--- src/rtl/sync_fifo_pkg.sv ---
// Shared defaults and width helpers for the flexible synchronous FIFO family.
package sync_fifo_pkg;

  localparam int DEF_DEPTH    = 8;
  localparam int DEF_WIDTH    = 8;
  localparam int DEF_AE_LEVEL = 2;

  // Occupancy must represent 0..depth inclusive.
  function automatic int cnt_width(input int depth);
    return $clog2(depth + 1);
  endfunction

  function automatic int ptr_width(input int depth);
    return (depth > 1) ? $clog2(depth) : 1;
  endfunction

endpackage

--- src/rtl/sync_fifo_mem.sv ---
// DEPTH x WIDTH storage with one write port and one read port that is either
// registered (load on re, async-reset to zero) or combinational (REG_RD = 0).
module sync_fifo_mem #(
  parameter int DEPTH  = 8,
  parameter int WIDTH  = 8,
  parameter int PW     = 3,
  parameter bit REG_RD = 1'b1
) (
  input  logic             clk,
  input  logic             rst,
  input  logic             we,
  input  logic [PW-1:0]    waddr,
  input  logic [WIDTH-1:0] wdata,
  input  logic             re,
  input  logic [PW-1:0]    raddr,
  output logic [WIDTH-1:0] rdata
);

  logic [WIDTH-1:0] mem [DEPTH];

  always_ff @(posedge clk) begin
    if (we) mem[waddr] <= wdata;
  end

  generate
    if (REG_RD) begin : g_reg_rd
      always_ff @(posedge clk or posedge rst) begin
        if (rst)     rdata <= '0;
        else if (re) rdata <= mem[raddr];
      end
    end else begin : g_async_rd
      logic unused_rd;
      assign unused_rd = ^{re, rst};
      assign rdata = mem[raddr];
    end
  endgenerate

endmodule

--- src/rtl/sync_fifo_flex.sv ---
// Single-clock FIFO with arbitrary depth, occupancy count, threshold and sticky
// error flags. Define SYNC_FIFO_FWFT_EN for first-word-fall-through reads.
module sync_fifo_flex
  import sync_fifo_pkg::*;
#(
  parameter  int DEPTH    = DEF_DEPTH,
  parameter  int WIDTH    = DEF_WIDTH,
  parameter  int AF_LEVEL = DEPTH - 2,
  parameter  int AE_LEVEL = DEF_AE_LEVEL,
  localparam int CW       = cnt_width(DEPTH),
  localparam int PW       = ptr_width(DEPTH)
) (
  input  logic             i_clk,
  input  logic             i_rst,
  input  logic             i_we,
  input  logic             i_re,
  input  logic [WIDTH-1:0] i_fifo,
  input  logic             i_clr_err,
  output logic [WIDTH-1:0] o_fifo,
  output logic             o_valid,
  output logic             o_fifo_full,
  output logic             o_fifo_empty,
  output logic             o_almost_full,
  output logic             o_almost_empty,
  output logic [CW-1:0]    o_count,
  output logic             o_overflow,
  output logic             o_underflow
);

  logic [PW-1:0] wr_ptr, rd_ptr, wr_ptr_nxt, rd_ptr_nxt;
  logic [CW-1:0] count_nxt;
  logic          we_acc, re_acc;
  logic [WIDTH-1:0] mem_rdata;

  function automatic logic [PW-1:0] ptr_inc(input logic [PW-1:0] p);
    return (p == PW'(DEPTH - 1)) ? '0 : p + 1'b1;
  endfunction

  always_comb begin
    re_acc     = i_re & ~o_fifo_empty;
    we_acc     = i_we & (~o_fifo_full | re_acc);
    wr_ptr_nxt = we_acc ? ptr_inc(wr_ptr) : wr_ptr;
    rd_ptr_nxt = re_acc ? ptr_inc(rd_ptr) : rd_ptr;
    count_nxt  = o_count;
    if (we_acc && !re_acc)      count_nxt = o_count + 1'b1;
    else if (re_acc && !we_acc) count_nxt = o_count - 1'b1;
  end

  // Flags are derived from the post-edge count so they line up with o_count.
  always_ff @(posedge i_clk or posedge i_rst) begin
    if (i_rst) begin
      wr_ptr         <= '0;
      rd_ptr         <= '0;
      o_count        <= '0;
      o_fifo_full    <= 1'b0;
      o_fifo_empty   <= 1'b1;
      o_almost_full  <= 1'b0;
      o_almost_empty <= 1'b1;
      o_overflow     <= 1'b0;
      o_underflow    <= 1'b0;
    end else begin
      wr_ptr         <= wr_ptr_nxt;
      rd_ptr         <= rd_ptr_nxt;
      o_count        <= count_nxt;
      o_fifo_full    <= (count_nxt == CW'(DEPTH));
      o_fifo_empty   <= (count_nxt == '0);
      o_almost_full  <= (count_nxt >= CW'(AF_LEVEL));
      o_almost_empty <= (count_nxt <= CW'(AE_LEVEL));
      o_overflow     <= (i_we & o_fifo_full & ~re_acc) | (o_overflow & ~i_clr_err);
      o_underflow    <= (i_re & o_fifo_empty) | (o_underflow & ~i_clr_err);
    end
  end

`ifdef SYNC_FIFO_FWFT_EN
  logic [WIDTH-1:0] head_nxt;

  sync_fifo_mem #(.DEPTH(DEPTH), .WIDTH(WIDTH), .PW(PW), .REG_RD(1'b0)) u_mem (
    .clk(i_clk), .rst(i_rst), .we(we_acc), .waddr(wr_ptr), .wdata(i_fifo),
    .re(re_acc), .raddr(rd_ptr_nxt), .rdata(mem_rdata)
  );

  // The next head may be the word being written this edge (write into empty slot).
  always_comb begin
    head_nxt = mem_rdata;
    if (we_acc && (wr_ptr == rd_ptr_nxt)) head_nxt = i_fifo;
  end

  always_ff @(posedge i_clk or posedge i_rst) begin
    if (i_rst) begin
      o_fifo  <= '0;
      o_valid <= 1'b0;
    end else begin
      o_valid <= (count_nxt != '0);
      if (count_nxt != '0) o_fifo <= head_nxt;
    end
  end
`else
  sync_fifo_mem #(.DEPTH(DEPTH), .WIDTH(WIDTH), .PW(PW), .REG_RD(1'b1)) u_mem (
    .clk(i_clk), .rst(i_rst), .we(we_acc), .waddr(wr_ptr), .wdata(i_fifo),
    .re(re_acc), .raddr(rd_ptr), .rdata(mem_rdata)
  );

  assign o_fifo = mem_rdata;

  always_ff @(posedge i_clk or posedge i_rst) begin
    if (i_rst) o_valid <= 1'b0;
    else       o_valid <= re_acc;
  end
`endif

endmodule

--- config.mk ---
export PLATFORM = asap7
export DESIGN_NAME = sync_fifo_flex
export DESIGN_NICKNAME = d
export VERILOG_FILES = /design/src/rtl/sync_fifo_pkg.sv /design/src/rtl/sync_fifo_mem.sv /design/src/rtl/sync_fifo_flex.sv
export SDC_FILE = /design/constraint.sdc
export NUM_CORES = 1
export LEC_CHECK = 0
export ABC_CLOCK_PERIOD_IN_PS = 345
export BUFFER_PORTS_ARGS = -buffer_cell BUFx2_ASAP7_75t_R
export CAP_MARGIN = 10
export CORE_UTILIZATION = 40
export CORNER = BC
export CTS_BUF_LIST = BUFx16f_ASAP7_75t_R
export DETAILED_ROUTE_END_ITERATION = 8
export PLACE_DENSITY = 0.64
export SYNTH_ARGS = -nofsm -noshare
export SYNTH_HDL_FRONTEND = slang
export SYNTH_SLANG_ARGS = --single-unit
--- constraint.sdc ---
# times in ps, capacitances in fF
create_clock -name i_clk -period 345 [get_ports i_clk]
set_input_delay 69 -clock i_clk [delete_from_list [all_inputs] [get_ports i_clk]]
set_output_delay 69 -clock i_clk [all_outputs]
set_load 5 [all_outputs]
==> impl_metrics.toml <==
[critical_path]
required_ps = 370
critPathKind = "reg2reg"
cp.arrival_ps = 246
worstSetupEndpointType = "flop"
start_kind = "flop"
worst-path-max-fanout = 15
reg2reg_depth = 7

[place]
hpwl_um = 753
portBuffers = 31
place.gp.congestion = 0.558
place_area_sq_um = 63.8
dp_slack_ps = 94.4

[logic_synthesis]
ys_seq_area_share_pct = 45.6
synth_area_leaders = "DFFHQNx1, DFFASRHQNx1, NAND2x1"
synth_top_cell_area_share_pct = 30.3
synth_cells = 446
ys_warn_count = 1
syn_area_per_cell_sq_um = 0.138
yosys.area.top_type = "DFFHQNx1"
syn_area_sq_um = 61.7
synth_cell_type_count = 31
synth-seq-cells = 89

[routing]
routedWlPerCell_um = 1.85
vias = 3794
drt_iter0_drc = 63
via_per_inst = 6.54
ant_nets = 0
drc = 0
drt-total-wl_um = 1070
first_pass_iters = 3

[floorplan]
ios = 32
die_y_um = 14.4
die_x_um = 14.4
num_rows = 45
start_util_pct = 41.0
dieArea_sq_um = 208
core_region_area_sq_um = 150

[grt]
grt-ovfl-total = 0
grt_pass1_vias = 3509
grt.total_usage_pct = 6.57
grt_max_degree = 68
grt_pass1_wl_um = 1740

[final_layout]
fin_nets = 498
num_antenna_cells = 0
drive_above_1_share_pct = 34.1
layout_common_cells = "NAND2x1, OA21x2, DFFHQNx1"
area_delta_synth_final_pct = 9.41
multiInputGateArea_sq_um = 26.9
layout.area.seq_sq_um = 28.1
final_area_sq_um = 67.5
final_common_cell = "NAND2x1"
fillers = 741

[clock_network]
htreeDepth = 3
clock_path_buffers = 2
cts-root-buf = "BUFx16f"
postCtsResizedCells = 0
clkSinkCount = 89
cts_buffers = 9
clk_latency_ps = 39
cts_setup_buffers = 0
cts_hold_buf = 0
clk_pin_slew_ps = 10
cts_tree = "built"

[sta]
slew_violations = 0
rsz0062_at_grt = "no"
fmax_mhz = 4520
finalSetupViolations = 0
period_needed_ps = 221
relSlewSlack_pct = 52.2
timing.final.ws_setup_ps = 124
skew_ps = 3.44
worst_pin_slew_ps = 153
tns_ps = 0
fin_crit_sh_pct = 64.1
final_hold_viol_count = 0

[power_and_ir_drop]
power.density_nw_per_um2 = 32400
leakage_nw = 38.7
ir_drop_v = 0.00560

[worst_hold_path]
hp-class = "reg2reg"
holdPathStages = 2

[outcome]
outcome = "finished clean"

[run]
max_cap_violations = 0
logic make-up after synthesis:
kind of cell | synth area share (%)
flops | 45.6
buf+inv | 10.7
other cells | 0.0709
xor+xnor | 2.08
simple gates | 21.0
compound gates | 20.6
power by group:
| part | switching [W] | total, W | internal [W] |
|---|---|---|---|
| Clock | 0.000167 | 0.000414 | 0.000247 |
| Combinational | 0.000423 | 0.000904 | 0.000481 |
| Sequential | 0.000157 | 0.000869 | 0.000712 |
| Total | 0.000746 | 0.00219 | 0.00144 |
cell usage after synthesis:
cell,count
AND2x2,8
AND3x1,6
AND4x1,1
AND5x2,1
AO21x1,15
AO21x2,1
AO22x1,1
AO22x2,1
AO32x1,1
AOI211x1,1
BUFx12f,7
BUFx2,12
BUFx3,3
BUFx6f,7
DFFASRHQNx1,25
DFFHQNx1,64
INVx1,59
NAND2x1,90
NAND2x2,1
NOR2x1,13
OA211x2,33
OA21x2,65
OAI21x1,2
OR2x2,1
OR3x1,2
OR3x4,1
OR4x1,8
OR5x1,8
TIEHIx1,1
XNOR2x2,7
XOR2x2,1
flip-flops by register name, summed over array words and instances (netlist names):
| register | cells |
|---|---|
| o_fifo_empty | 1 |
| u_mem.mem | 64 |
| o_count | 4 |
| o_valid | 1 |
| o_underflow | 1 |
| o_overflow | 1 |
| o_almost_empty | 1 |
| wr_ptr | 3 |
| rd_ptr | 3 |
| u_mem.rdata | 8 |
| o_almost_full | 1 |
| o_fifo_full | 1 |
final cells by class:
cell class / instances / area share (%)
Sequential cell: 89 / 41.7
Multi-Input combinational cell: 268 / 39.9
Clock buffer: 9 / 4.28
Tap cell: 90 / 3.89
Inverter: 59 / 3.83
Timing Repair Buffer: 33 / 3.70
Tie cell: 25 / 1.62
Clock inverter: 7 / 1.10
path summary, 6_finish.rpt:
check	from	endpoint	slack (ps)
setup / recovery	o_fifo_empty	o_count[2]	124
hold / removal	u_mem.mem[3][6]	u_mem.mem[3][6]	45
setup reg to reg	o_fifo_empty	o_count[2]	124
hold reg to reg	u_mem.mem[3][6]	u_mem.mem[3][6]	45
max in group asynchronous	i_rst	o_almost_empty	218
min in group asynchronous	i_rst	u_mem.rdata[7]	70
worst max-delay path, stage by stage, from the launching register on:
cell         delay (ps)
DFFASRHQNx1          47
NAND2x1              14
BUFx3                23
INVx1                32
AND2x2               33
AND3x1               19
AO21x1               18
XNOR2x2              20
metal layers:
| layer | vias to the layer above | routed length (um) | track usage, % |
|---|---|---|---|
| M1 | 1517 | - | - |
| M2 | 2092 | 492 | 16.4 |
| M3 | 162 | 487 | 11.8 |
| M4 | 23 | 66 | 1.82 |
| M5 | 0 | 27 | 2.25 |
| M6 | 0 | 0 | 0 |
| M7 | - | 0 | 0 |
per-stage QoR:
stage	util (%)	total power [W]	hold WS, ps	std cells
3_3_place_gp	42.5	0.00177	44.9	564
4_1_cts	44.9	0.00219	45.4	580
3_5_place_dp	42.5	0.00178	44.7	564
2_1_floorplan	-	0.00172	43.8	470
5_1_grt	44.9	0.00226	46.9	580
6_report	44.9	0.00219	45.4	580
Power figures use the tool's default switching activity.
